$ cat src/rtl/mem_access_pkg.sv
// Shared definitions for the memory access unit.
//   - Size encodings for req_size (byte, half, word).
//   - FSM state type for the access sequencer.
//   - is_misaligned(): alignment/legality check for a size and low address bits.
package mem_access_pkg;

    localparam logic [1:0] SZ_B = 2'd0;
    localparam logic [1:0] SZ_H = 2'd1;
    localparam logic [1:0] SZ_W = 2'd2;

    typedef enum logic [2:0] {
        IDLE,
        RD,
        RD_WAIT,
        WR,
        RESP
    } state_e;

    // Size 3 is not a legal encoding and is reported the same way as misalignment.
    function automatic logic is_misaligned(input logic [1:0] size, input logic [1:0] addr_lo);
        logic bad;
        case (size)
            SZ_B:    bad = 1'b0;
            SZ_H:    bad = addr_lo[0];
            SZ_W:    bad = (addr_lo != 2'b00);
            default: bad = 1'b1;
        endcase
        return bad;
    endfunction

endpackage

$ cat src/rtl/lane_align.sv
// Little-endian lane steering for sub-word accesses (purely combinational).
// Ports:
//   word       - 32-bit word read from memory
//   addr       - byte offset within the word
//   size       - access size (SZ_B / SZ_H / SZ_W)
//   sign_ext   - sign-extend sub-word loads
//   wdata      - right-aligned store data
//   load_data  - extracted and extended load result
//   store_word - read word with the store lane replaced (word stores pass wdata through)
module lane_align
    import mem_access_pkg::*;
(
    input  logic [31:0] word,
    input  logic [1:0]  addr,
    input  logic [1:0]  size,
    input  logic        sign_ext,
    input  logic [31:0] wdata,
    output logic [31:0] load_data,
    output logic [31:0] store_word
);

    logic [7:0]  lane_b;
    logic [15:0] lane_h;

    always_comb begin
        lane_b = word[{addr, 3'b000} +: 8];
        lane_h = addr[1] ? word[31:16] : word[15:0];

        case (size)
            SZ_B:    load_data = sign_ext ? {{24{lane_b[7]}}, lane_b} : {24'b0, lane_b};
            SZ_H:    load_data = sign_ext ? {{16{lane_h[15]}}, lane_h} : {16'b0, lane_h};
            default: load_data = word;
        endcase

        store_word = word;
        case (size)
            SZ_B: store_word[{addr, 3'b000} +: 8] = wdata[7:0];
            SZ_H: begin
                if (addr[1]) begin
                    store_word[31:16] = wdata[15:0];
                end else begin
                    store_word[15:0] = wdata[15:0];
                end
            end
            default: store_word = wdata;
        endcase
    end

endmodule

$ cat src/rtl/mem_access_unit.sv
// Load/store initiator driving the Data_Memory port for the pipeline's memory stage.
// One request at a time; sub-word stores are done as read-modify-write.
// Ports:
//   clk, rst_n                       - clock, asynchronous active-low reset
//   req_valid/req_ready              - request handshake
//   req_we, req_size, req_signed     - store flag, access size, sign-extend flag
//   req_addr, req_wdata              - byte address, right-aligned store data
//   rsp_valid/rsp_ready              - response handshake
//   rsp_rdata, rsp_err               - load result (0 for stores/errors), misalign/illegal flag
//   dm_wr, dm_rd                     - one-cycle memory write/read strobes
//   alu_out, crt                     - memory word index and write data (0 without a strobe)
//   data_rd                          - memory read data, valid RD_LATENCY cycles after dm_rd
module mem_access_unit
    import mem_access_pkg::*;
#(
    parameter int unsigned RD_LATENCY = 1,
    parameter int unsigned ADDR_W     = 32
) (
    input  logic              clk,
    input  logic              rst_n,
    input  logic              req_valid,
    output logic              req_ready,
    input  logic              req_we,
    input  logic [1:0]        req_size,
    input  logic              req_signed,
    input  logic [ADDR_W-1:0] req_addr,
    input  logic [31:0]       req_wdata,
    output logic              rsp_valid,
    input  logic              rsp_ready,
    output logic [31:0]       rsp_rdata,
    output logic              rsp_err,
    output logic              dm_wr,
    output logic              dm_rd,
    output logic [31:0]       alu_out,
    output logic [31:0]       crt,
    input  logic [31:0]       data_rd
);

    localparam logic [1:0] CNT_INIT = 2'(RD_LATENCY - 1);

    state_e            state_q, state_d;
    logic [ADDR_W-1:0] addr_q, addr_d;
    logic [1:0]        size_q, size_d;
    logic              signed_q, signed_d;
    logic              we_q, we_d;
    logic [31:0]       wdata_q, wdata_d;
    logic [31:0]       rdata_q, rdata_d;
    logic              err_q, err_d;
    logic [1:0]        cnt_q, cnt_d;

    logic [31:0] load_data;
    logic [31:0] store_word;
    logic [31:0] word_idx;

    assign word_idx = 32'(addr_q[ADDR_W-1:2]);

    lane_align u_lane_align (
        .word       (data_rd),
        .addr       (addr_q[1:0]),
        .size       (size_q),
        .sign_ext   (signed_q),
        .wdata      (wdata_q),
        .load_data  (load_data),
        .store_word (store_word)
    );

    always_ff @(posedge clk or negedge rst_n) begin
        if (!rst_n) begin
            state_q  <= IDLE;
            addr_q   <= '0;
            size_q   <= '0;
            signed_q <= 1'b0;
            we_q     <= 1'b0;
            wdata_q  <= '0;
            rdata_q  <= '0;
            err_q    <= 1'b0;
            cnt_q    <= '0;
        end else begin
            state_q  <= state_d;
            addr_q   <= addr_d;
            size_q   <= size_d;
            signed_q <= signed_d;
            we_q     <= we_d;
            wdata_q  <= wdata_d;
            rdata_q  <= rdata_d;
            err_q    <= err_d;
            cnt_q    <= cnt_d;
        end
    end

    always_comb begin
        state_d  = state_q;
        addr_d   = addr_q;
        size_d   = size_q;
        signed_d = signed_q;
        we_d     = we_q;
        wdata_d  = wdata_q;
        rdata_d  = rdata_q;
        err_d    = err_q;
        cnt_d    = cnt_q;

        case (state_q)
            IDLE: begin
                if (req_valid) begin
                    addr_d   = req_addr;
                    size_d   = req_size;
                    signed_d = req_signed;
                    we_d     = req_we;
                    wdata_d  = req_wdata;
                    rdata_d  = '0;
                    if (is_misaligned(req_size, req_addr[1:0])) begin
                        err_d   = 1'b1;
                        state_d = RESP;
                    end else begin
                        err_d   = 1'b0;
                        state_d = (req_we && req_size == SZ_W) ? WR : RD;
                    end
                end
            end
            RD: begin
                cnt_d   = CNT_INIT;
                state_d = RD_WAIT;
            end
            RD_WAIT: begin
                if (cnt_q == 2'd0) begin
                    if (we_q) begin
                        // Merged word replaces wdata so WR can drive crt from one register.
                        wdata_d = store_word;
                        state_d = WR;
                    end else begin
                        rdata_d = load_data;
                        state_d = RESP;
                    end
                end else begin
                    cnt_d = cnt_q - 2'd1;
                end
            end
            WR: begin
                state_d = RESP;
            end
            RESP: begin
                if (rsp_ready) begin
                    state_d = IDLE;
                end
            end
            default: state_d = IDLE;
        endcase
    end

    // Outputs decode straight from state so a reset drops the strobes without a clock.
    always_comb begin
        req_ready = (state_q == IDLE);
        dm_rd     = (state_q == RD);
        dm_wr     = (state_q == WR);
        alu_out   = (dm_rd || dm_wr) ? word_idx : 32'd0;
        crt       = dm_wr ? wdata_q : 32'd0;
        rsp_valid = (state_q == RESP);
        rsp_rdata = rsp_valid ? rdata_q : 32'd0;
        rsp_err   = rsp_valid && err_q;
    end

endmodule

$ cat config.mk
export PLATFORM = ihp-sg13g2
export DESIGN_NAME = mem_access_unit
export DESIGN_NICKNAME = d
export VERILOG_FILES = /design/src/rtl/mem_access_pkg.sv /design/src/rtl/lane_align.sv /design/src/rtl/mem_access_unit.sv
export SDC_FILE = /design/constraint.sdc
export NUM_CORES = 1
export LEC_CHECK = 0
export BUFFER_PORTS_ARGS = -buffer_cell sg13g2_buf_2
export CORE_MARGIN = 25
export CORE_UTILIZATION = 45
export DETAILED_ROUTE_END_ITERATION = 12
export GPL_ROUTABILITY_DRIVEN = 0
export PLACE_DENSITY = 0.75
export SETUP_SLACK_MARGIN = 0.05
export SYNTH_ARGS = -nofsm -noshare
export SYNTH_HDL_FRONTEND = slang
export SYNTH_SLANG_ARGS = --single-unit
$ cat constraint.sdc
create_clock -name clk -period 2.9 [get_ports clk]
set_clock_uncertainty 0.2 [all_clocks]
set_input_delay 0.29 -clock clk [delete_from_list [all_inputs] [get_ports clk]]
set_output_delay 0.29 -clock clk [all_outputs]
set_load 0.1 [all_outputs]
==> impl_metrics.env, run 1 <==
export IMPL_pre_cts_slack_ns=0.937
export IMPL_wl_metal3_um=14200
export IMPL_dpl_cell_area_mm2=0.0129
export IMPL_synth_seq_cells=106
export IMPL_layout_setup_ws_ns=0.628
export IMPL_drv_cap=0
export IMPL_finalCritPeriodShare=0.783
export IMPL_vias=5966
export IMPL_slew_headroom=0.845
export IMPL_crit_type="register to primary output"
export IMPL_critPathCaptureType="primary output"
export IMPL_start_kind="register"
export IMPL_cp_arrival_ns=1.78
export IMPL_ant_nets=0
export IMPL_syn2layout_area_growth_pct=31.4
export IMPL_maxSlewViolCount=0
export IMPL_vias_per_cell=5.97
export IMPL_postCtsSetupBuffers=0
export IMPL_grt_pass1_wl_um=43300
export IMPL_p_comb_frac=0.371
export IMPL_drt_pre_antenna_iters=5
export IMPL_vdd_drop_max_mv=8.76
export IMPL_p_leak_nw=718
export IMPL_wire_per_inst_um=30.7
export IMPL_post_route_min_period_ns=2.27
export IMPL_synth_main_ff_cell="dfrbpq_1"
export IMPL_diodes=0
export IMPL_fin_area_mm2=0.0147
export IMPL_taps=0
export IMPL_synthCells=699
export IMPL_dpl_hpwl_um=24200
export IMPL_power_density_mw_per_mm2=476
export IMPL_grtUsageTotal=0.0916
export IMPL_grt_pass1_vias=5939
export IMPL_clk_pin_slew_ns=0.03
export IMPL_sw_frac_of_total=0.338
export IMPL_p_sw_mw=2.37
export IMPL_drive_gt1_frac=0.230
export IMPL_cts_sinks=106
export IMPL_drv_fanout=1
export IMPL_fin_tns_setup_ns=0
export IMPL_wl_metal2_um=15500
export IMPL_io_buffers=202
export IMPL_critPathRequiredTime_ns=2.41
export IMPL_grt_ovfl_total=0
export IMPL_root_buffer="buf_8"
export IMPL_drcViolationCount=0
export IMPL_p_total_mw=7.01
export IMPL_dieArea_mm2=0.0432
export IMPL_mostFrequentLayoutCell="buf_2"
export IMPL_tightestPinTransition_ns=0.388
export IMPL_yosys_warnings=1
export IMPL_outcome="finished with violations"
export IMPL_cts_buffer_depth=2
export IMPL_rr_worst_depth=6
export IMPL_seq_power_share=0.450
export IMPL_chipWidth_um=208
export IMPL_reg2reg_to="addr_q[31]"
export IMPL_hp_class="primary input to register"
export IMPL_min_to="wdata_q[9]"
export IMPL_violations="fanout limit"
export IMPL_seq_area_frac_synth=0.463
export IMPL_start_util=0.461
export IMPL_layout_common_cells="buf_2 (202), dfrbpq_1 (106), and2_1 (99), buf_1 (78), o21ai_1 (74)"
export IMPL_synth_area_mm2=0.0112
export IMPL_top_layer="Metal5"
export IMPL_rows=41
export IMPL_cts_buffers=17
export IMPL_rsz0062_at_grt="false"
export IMPL_setup_viol=0
export IMPL_cts_tree="done"
export IMPL_max_freq_mhz=440
export IMPL_synth_area_per_cell_um2=16.0
export IMPL_whs_ns=0.0252
export IMPL_internal_power_mw=4.64
export IMPL_grt_max_degree=17
export IMPL_core_mm2=0.0243
export IMPL_cts_htree_levels=4
export IMPL_worstReg2RegStart="state_q[0]"
export IMPL_hold_path_cell_count=3
export IMPL_cp_max_fo=8
export IMPL_antenna_found_initial=0
export IMPL_clk_latency_ns=0.31
export IMPL_io_pins=205
export IMPL_fin_nets=1100
export IMPL_die_height_um=208
export IMPL_drt_iter0_drc=427
export IMPL_reg2reg_slack_ns=1.09
export IMPL_ys_types=31
export IMPL_min_from="req_wdata[9]"
export IMPL_clockPowerShare=0.179
export IMPL_totalWireLength_um=30700
export IMPL_wl_metal4_um=938
export IMPL_final_hold_viol_count=0
-- flip-flops by register name, indices dropped and copies added, names as in the netlist --
signal and count:
wdata_q 32, addr_q 32, err_q 1, rdata_q 32, we_q 1, cnt_q 2, signed_q 1, size_q 2
state_q 3
-- power by group through the flow --
| stage | logic, mW | clock network (mW) | registers (mW) |
|---|---|---|---|
| 5_1_grt | 2.79 | 1.34 | 3.21 |
| 2_1_floorplan | 2.10 | 0 | 3.04 |
| 4_1_cts | 2.56 | 1.27 | 3.16 |
| 3_5_place_dp | 2.52 | 0 | 3.17 |
| 6_report | 2.60 | 1.25 | 3.16 |
| 3_3_place_gp | 2.48 | 0 | 3.16 |
-- worst max-delay path: stages (launching register included) --
cell	delay [ns]
dfrbpq_1	0.25
nor2b_1	0.26
and2_1	0.25
buf_1	0.18
buf_1	0.19
and2_1	0.13
buf_2	0.22
-- cell usage after synthesis (2+ instances only) --
library cell | n | area [um2]
dfrbpq_1 | 106 | 5190
and2_1 | 99 | 898
o21ai_1 | 74 | 671
mux2_1 | 61 | 1110
nand2_1 | 57 | 414
nand3_1 | 53 | 481
a21oi_1 | 35 | 318
buf_2 | 32 | 290
nor2_1 | 27 | 196
buf_1 | 25 | 181
inv_1 | 21 | 114
nor2b_1 | 20 | 181
a221oi_1 | 17 | 247
nor3_1 | 13 | 118
a21o_1 | 11 | 140
a22oi_1 | 10 | 108
nand2b_1 | 6 | 54.4
nor2_2 | 5 | 54.4
buf_4 | 4 | 58.1
buf_8 | 4 | 94.3
or2_1 | 4 | 36.3
a21oi_2 | 3 | 43.5
nand4_1 | 3 | 32.7
buf_16 | 2 | 90.7
-- cell type report --
| type | count | area (um2) |
|---|---|---|
| fillers | 1258 | 9600 |
| flip-flops and latches | 106 | 5190 |
| multi-input cells | 504 | 5180 |
| repair buffers | 344 | 3440 |
| clock buffers | 17 | 749 |
| inverters | 21 | 114 |
| clock inverters | 6 | 32.7 |
| tie cells | 2 | 14.5 |
-- per-stage QoR --
step,util,instances
finish,0.605,1000
global route,0.605,1000
CTS,0.592,980
detailed placement,0.530,913
global placement,0.530,913
floorplan,-,700
-- kinds of logic after synthesis --
family                 Yosys count  synth area share
and+or+nand+nor                293             0.227
AOI/OAI and AO/OA              150             0.136
DFF                            106             0.463
buffers and inverters           88            0.0740
muxes                           61            0.0988
other                            1          0.000648
-- timing repair --
item | 4_1_cts | 5_1_grt
hold buffers | 44 | 20
gates resized for setup | 0 | 0
endpoints found under the setup margin | 0 | 0
hold endpoints to repair | 45 | 20
-- routing by layer --
layer,GRT usage,vias up
Metal5,0,-
Metal4,0.00248,7
Metal3,0.150,142
Metal2,0.222,2753
Metal1,-,3064
-- how the worst max path moves through the flow --
stage                          start         end  slack (ns)
after floorplan           state_q[1]  state_q[2]        0.92
after global placement    state_q[0]     crt[16]        0.98
after detailed placement  state_q[0]     crt[16]        0.94
after CTS                 state_q[0]     crt[16]        0.60
after global routing      state_q[0]     crt[17]        0.43
final                     state_q[0]     crt[17]        0.63
No activity file was read; power rests on OpenSTA's default activity.
==> run 2, diff against run 1 <==
--- a/config.mk
+++ b/config.mk
@@ -5,6 +5,7 @@
 export SDC_FILE = /design/constraint.sdc
 export NUM_CORES = 1
 export LEC_CHECK = 0
+export ABC_AREA = 1
 export BUFFER_PORTS_ARGS = -buffer_cell sg13g2_buf_2
 export CORE_MARGIN = 25
 export CORE_UTILIZATION = 45
==> constraint.sdc (replaced) <==
create_clock -name clk -period 2.3 [get_ports clk]
set_clock_uncertainty 0.2 [all_clocks]
set_input_delay 0.23 -clock clk [delete_from_list [all_inputs] [get_ports clk]]
set_output_delay 0.23 -clock clk [all_outputs]
set_load 0.1 [all_outputs]
==> impl_metrics.env, run 2 <==
export IMPL_synth_seq_cells=106
export IMPL_drv_cap=0
export IMPL_cp_max_fo=8
export IMPL_violations="fanout limit"
export IMPL_drv_fanout=1
export IMPL_rows=41
export IMPL_antenna_found_initial=0
export IMPL_vias=6529
export IMPL_netlist_area_leader_share=0.456
export IMPL_critPathRequiredTime_ns=1.87
export IMPL_mostFrequentLayoutCell="buf_2"
export IMPL_grt_pass1_wl_um=47400
export IMPL_dieArea_mm2=0.0437
export IMPL_seq_area_frac_synth=0.456
export IMPL_tightestPinTransition_ns=0.431
export IMPL_synth_main_ff_cell="dfrbpq_1"
export IMPL_clk_latency_ns=0.30
export IMPL_grt_ovfl_total=0
export IMPL_numPlacedInstances=1072
export IMPL_root_buffer="buf_8"
export IMPL_cts_buffers=17
export IMPL_taps=0
export IMPL_yosysMostFrequentCell="nand2_1"
export IMPL_cp_cell_sequence="inv_1, nand3_1, buf_1, buf_1, nor2b_1, buf_2"
export IMPL_cts_buffer_depth=2
export IMPL_maxSlewViolCount=0
export IMPL_slew_headroom=0.828
export IMPL_wl_metal4_um=2000
export IMPL_layout_setup_ws_ns=0.252
export IMPL_drive_gt1_frac=0.208
export IMPL_ys_types=23
export IMPL_die_height_um=209
export IMPL_vias_per_cell=5.72
export IMPL_fin_tns_setup_ns=0
export IMPL_synth_area_mm2=0.0114
export IMPL_start_kind="register"
export IMPL_totalWireLength_um=32200
export IMPL_synth_area_per_cell_um2=13.5
export IMPL_wl_metal3_um=13100
export IMPL_drt_pre_antenna_iters=5
export IMPL_cp_common_cell="buf_1"
export IMPL_outcome="finished with violations"
export IMPL_rsz0062_at_grt="false"
export IMPL_syn2layout_area_growth_pct=30.8
export IMPL_crit_path_max_incr_delay_ns=0.37
export IMPL_max_freq_mhz=488
export IMPL_pre_cts_slack_ns=0.532
export IMPL_crit_type="register to primary output"
export IMPL_io_buffers=202
export IMPL_wl_metal2_um=17100
export IMPL_cts_resized=0
export IMPL_nFillCells=1346
export IMPL_ant_nets=0
export IMPL_core_mm2=0.0245
export IMPL_drt_iter0_drc=468
export IMPL_synthTopCellsByCount="nand2_1 (180), dfrbpq_1 (106), nor2_1 (101)"
export IMPL_dpl_hpwl_um=25800
export IMPL_cts_sinks=106
export IMPL_critPathCaptureType="primary output"
export IMPL_final_cells=1142
export IMPL_power_density_mw_per_mm2=653
export IMPL_grt_pass1_vias=6544
export IMPL_drcViolationCount=0
export IMPL_start_util=0.464
export IMPL_yosys_area_top_type="dfrbpq_1"
export IMPL_finalCritPeriodShare=0.890
export IMPL_grt_max_degree=17
export IMPL_hp_class="primary input to async pin"
export IMPL_p_leak_nw=703
export IMPL_crit_path_top_delay_cell="nand3_1"
export IMPL_diodes=0
export IMPL_post_route_min_period_ns=2.05
export IMPL_clk_pin_slew_ns=0.03
export IMPL_cts_tree="done"
export IMPL_setup_viol=0
export IMPL_grtUsageTotal=0.0951
export IMPL_yosys_warnings=1
export IMPL_reg_largest_list="addr_q (32), rdata_q (32), wdata_q (32)"
export IMPL_final_hold_viol_count=0
export IMPL_layout_common_cells="buf_2 (204), nand2_1 (180), dfrbpq_1 (106), nor2_1 (100), inv_1 (89)"
export IMPL_cp_arrival_ns=1.62
export IMPL_synthCells=843
export IMPL_io_pins=205
export IMPL_chipWidth_um=209
export IMPL_vdd_drop_max_mv=13.2
export IMPL_synth_area_leaders="dfrbpq_1 (46%), nand2_1 (11%), nor2_1 (6.4%)"
export IMPL_fin_nets=1242
export IMPL_wire_per_inst_um=28.2
export IMPL_cts_htree_levels=4
==> run 2: critical path: cells and delay by family (launching register included) <==
kind	cells	cell delay (ns)
DFF	1	0.22
buffers and inverters	4	0.62
and+or+nand+nor	2	0.47
==> run 2: layout make-up <==
class	count	area, um2	area share
clock buffers	17	749	0.0503
clock inverters	6	32.7	0.00219
inverters	91	513	0.0345
multi-input cells	591	5200	0.349
flip-flops and latches	106	5190	0.349
tie cells	2	14.5	0.000975
repair buffers	329	3190	0.214
==> run 2: logic make-up after synthesis <==
| family | count (synthesis) | share of synthesized area |
|---|---|---|
| AND/OR/NAND/NOR | 424 | 0.295 |
| other | 1 | 0.000637 |
| multiplexers | 31 | 0.0494 |
| buffers and inverters | 145 | 0.0870 |
| AO/OA/AOI/OAI | 136 | 0.112 |
| flip-flops | 106 | 0.456 |
==> run 2: worst paths after layout <==
check	startpoint	end	depth (start not counted)	slack (ns)
max in group asynchronous	rst_n	rdata_q[1]	4	1.22
worst min-delay path	rst_n	wdata_q[31]	1	0.01
worst max register to register	state_q[2]	rdata_q[30]	11	0.52
worst max-delay path	state_q[1]	rsp_rdata[13]	6	0.25
min in group clk	req_wdata[7]	wdata_q[7]	5	0.01
worst min register to register	cnt_q[1]	cnt_q[1]	2	0.08
==> run 2: per-stage QoR <==
| step | area (um2) | utilization | hold WS (ns) | power [mW] |
|---|---|---|---|---|
| 3_5_place_dp | 13300 | 0.544 | 0.0733 | 8.05 |
| 2_1_floorplan | 11400 | - | 0.0597 | 7.12 |
| 4_1_cts | 14900 | 0.607 | 0.00324 | 9.72 |
| 6_report | 14900 | 0.607 | 0.00987 | 9.73 |
| 3_3_place_gp | 13300 | 0.543 | 0.0717 | 7.98 |
| 5_1_grt | 14900 | 0.607 | 0.000126 | 10.2 |
==> run 2: layer usage <==
layer | vias to the layer above | part of all wire | track usage
Metal1 | 3349 | - | -
Metal2 | 2910 | 0.53 | 0.246
Metal3 | 266 | 0.41 | 0.139
Metal4 | 4 | 0.062 | 0.00836
Metal5 | - | 0.00019 | 0
==> run 2: power breakdown <==
part           internal, mW  switching (mW)  total (mW)
Clock                  1.05           0.542        1.59
Combinational          1.36            2.76        4.12
Sequential             3.69           0.326        4.02
==> run 2: repair_timing <==
| item | 4_1_cts | 5_1_grt |
|---|---|---|
| hold endpoints to repair | 47 | 0 |
| hold buffers | 47 | 0 |
| endpoints found under the setup margin | 0 | 0 |
| setup buffers | 0 | 0 |
==> run 3, diff against run 2 <==
--- a/config.mk
+++ b/config.mk
@@ -11,8 +11,9 @@
 export CORE_UTILIZATION = 45
 export DETAILED_ROUTE_END_ITERATION = 12
 export GPL_ROUTABILITY_DRIVEN = 0
-export PLACE_DENSITY = 0.75
+export PLACE_DENSITY = 0.74
 export SETUP_SLACK_MARGIN = 0.05
 export SYNTH_ARGS = -nofsm -noshare
 export SYNTH_HDL_FRONTEND = slang
 export SYNTH_SLANG_ARGS = --single-unit
+export TNS_END_PERCENT = 10
==> impl_metrics.env, run 3 (synthesis gave the netlist of run 2 again) <==
export IMPL_cts_htree_levels=4
export IMPL_ant_nets=0
export IMPL_root_buffer="buf_8"
export IMPL_core_mm2=0.0245
export IMPL_grtUsageTotal=0.0968
export IMPL_grt_max_degree=17
export IMPL_reg2reg_to="wdata_q[5]"
export IMPL_mostFrequentLayoutCell="buf_2"
export IMPL_cp_max_fo=8
export IMPL_power_density_mw_per_mm2=649
export IMPL_dpl_hpwl_um=26000
export IMPL_wl_metal4_um=1630
export IMPL_chipWidth_um=209
export IMPL_setup_viol=0
export IMPL_wl_metal3_um=13500
export IMPL_diodes=0
export IMPL_fin_nets=1249
export IMPL_reg2reg_slack_ns=0.53
export IMPL_clk_latency_ns=0.30
export IMPL_violations="fanout limit"
export IMPL_drv_cap=0
export IMPL_min_to="wdata_q[5]"
export IMPL_start_util=0.464
export IMPL_maxSlewViolCount=0
export IMPL_antenna_found_initial=0
export IMPL_wl_metal2_um=17000
export IMPL_critPathRequiredTime_ns=1.87
export IMPL_dieArea_mm2=0.0437
export IMPL_cp_common_cell="inv_1"
export IMPL_clk_pin_slew_ns=0.03
export IMPL_path_buf_inv=6
export IMPL_rr_worst_depth=11
export IMPL_taps=0
export IMPL_start_kind="register"
export IMPL_grt_pass1_vias=6731
export IMPL_hp_class="primary input to register"
export IMPL_cp_cell_sequence="inv_1, nor2_1, inv_1, nor2_2, inv_1, buf_1, buf_1, nor2_1, buf_2"
export IMPL_cts_sinks=106
export IMPL_reg_largest_list="addr_q (32), rdata_q (32), wdata_q (32)"
export IMPL_io_pins=205
export IMPL_die_height_um=209
export IMPL_vdd_drop_max_mv=19.9
export IMPL_post_route_min_period_ns=2.03
export IMPL_outcome="finished with violations"
export IMPL_grt_pass1_wl_um=48200
export IMPL_crit_path_top_delay_cell="buf_2"
export IMPL_drcViolationCount=0
export IMPL_p_leak_nw=696
export IMPL_finalCritPeriodShare=0.881
export IMPL_fin_tns_setup_ns=0
export IMPL_seqCellArea_mm2=0.00519
export IMPL_postCtsSetupBuffers=0
export IMPL_rows=41
export IMPL_cts_buffers=17
export IMPL_max_freq_mhz=494
export IMPL_cp_arrival_ns=1.60
export IMPL_layout_common_cells="buf_2 (207), nand2_1 (180), dfrbpq_1 (106), nor2_1 (100), inv_1 (89)"
export IMPL_wire_per_inst_um=28.0
export IMPL_nFillCells=1354
export IMPL_tightestPinTransition_ns=0.472
export IMPL_cts_buffer_depth=2
export IMPL_min_from="req_wdata[5]"
export IMPL_crit_type="register to primary output"
export IMPL_syn2layout_area_growth_pct=31.6
export IMPL_critPathCaptureType="primary output"
export IMPL_vias=6606
export IMPL_drv_fanout=1
export IMPL_io_buffers=202
export IMPL_cts_tree="done"
export IMPL_crit_path_max_incr_delay_ns=0.23
export IMPL_hold_path_cell_count=5
export IMPL_drive_gt1_frac=0.211
export IMPL_slew_headroom=0.812
export IMPL_grt_ovfl_total=0
export IMPL_multiInputGateArea_mm2=0.00520
export IMPL_path_delay_family="buffers and inverters"
export IMPL_rsz0062_at_grt="false"
export IMPL_totalWireLength_um=32200
export IMPL_worstReg2RegStart="state_q[2]"
export IMPL_p_total_mw=9.72
export IMPL_vias_per_cell=5.75
export IMPL_drt_iter0_drc=396
export IMPL_final_hold_viol_count=0
export IMPL_drt_pre_antenna_iters=5
-- run 3: changes by cell type in the layout (fill, tap and decap cells not counted), sizes merged --
| cell | change |
|---|---|
| buf | +4 |
| dlygate4sd3 | +3 |
-- run 3: how the worst max path moves through the flow --
| stage | startpoint | end | slack, ns | cells after the start |
|---|---|---|---|---|
| after floorplan | state_q[1] | addr_q[13] | 0.10 | 5 |
| after global placement | state_q[1] | rsp_rdata[15] | 0.60 | 6 |
| after detailed placement | state_q[0] | crt[20] | 0.56 | 9 |
| after CTS | state_q[0] | crt[20] | 0.23 | 9 |
| after global routing | state_q[0] | crt[20] | 0.06 | 9 |
| final | state_q[0] | crt[20] | 0.27 | 9 |
-- run 3: power breakdown --
part	internal (mW)	switching, mW
clock network	1.05	0.542
registers	3.69	0.318
logic	1.37	2.75
total	6.11	3.61
-- run 3: through the flow --
stage | worst slack (ns) | hold slack [ns] | std cells | util | cell area (um2)
3_3_place_gp | 0.602 | 0.0726 | 1076 | 0.545 | 13400
6_report | 0.274 | 0.0135 | 1149 | 0.610 | 15000
2_1_floorplan | 0.101 | 0.0597 | 844 | - | 11400
4_1_cts | 0.228 | 0.00209 | 1149 | 0.610 | 15000
3_5_place_dp | 0.558 | 0.0728 | 1076 | 0.545 | 13400
5_1_grt | 0.0623 | 0.00366 | 1149 | 0.610 | 15000
-- run 3: routing by layer --
metal   vias to the layer above  part of all wire  GRT usage
Metal1                     3360                 -          -
Metal2                     3011              0.53      0.247
Metal3                      233              0.42      0.147
Metal4                        2             0.051    0.00433
Metal5                        -            0.0010          0
-- run 3: cell type report --
cell class                 instances  share of cell area
inverter                          91              0.0343
clock buffer                      17              0.0500
tie                                2            0.000969
multi-input combinational        591               0.347
sequential                       106               0.347
clock inverter                     6             0.00218
timing repair buffer             336               0.219
-- run 3: worst reg2reg max path, stage by stage (launching register included) --
cell and delay (ns):
dfrbpq_1 0.21, nor2_2 0.07, nand2_2 0.05, buf_1 0.15, buf_1 0.19, buf_1 0.15
buf_1 0.16, buf_1 0.18, nand2_1 0.09, o21ai_1 0.05, nand3_1 0.10, nand2_1 0.05
-- run 3: timing repair --
action / CTS / global route
hold buffers: 50 / 0
setup endpoints to repair: 0 / 1
hold endpoints to repair: 52 / 0
gates resized for setup: 0 / 1
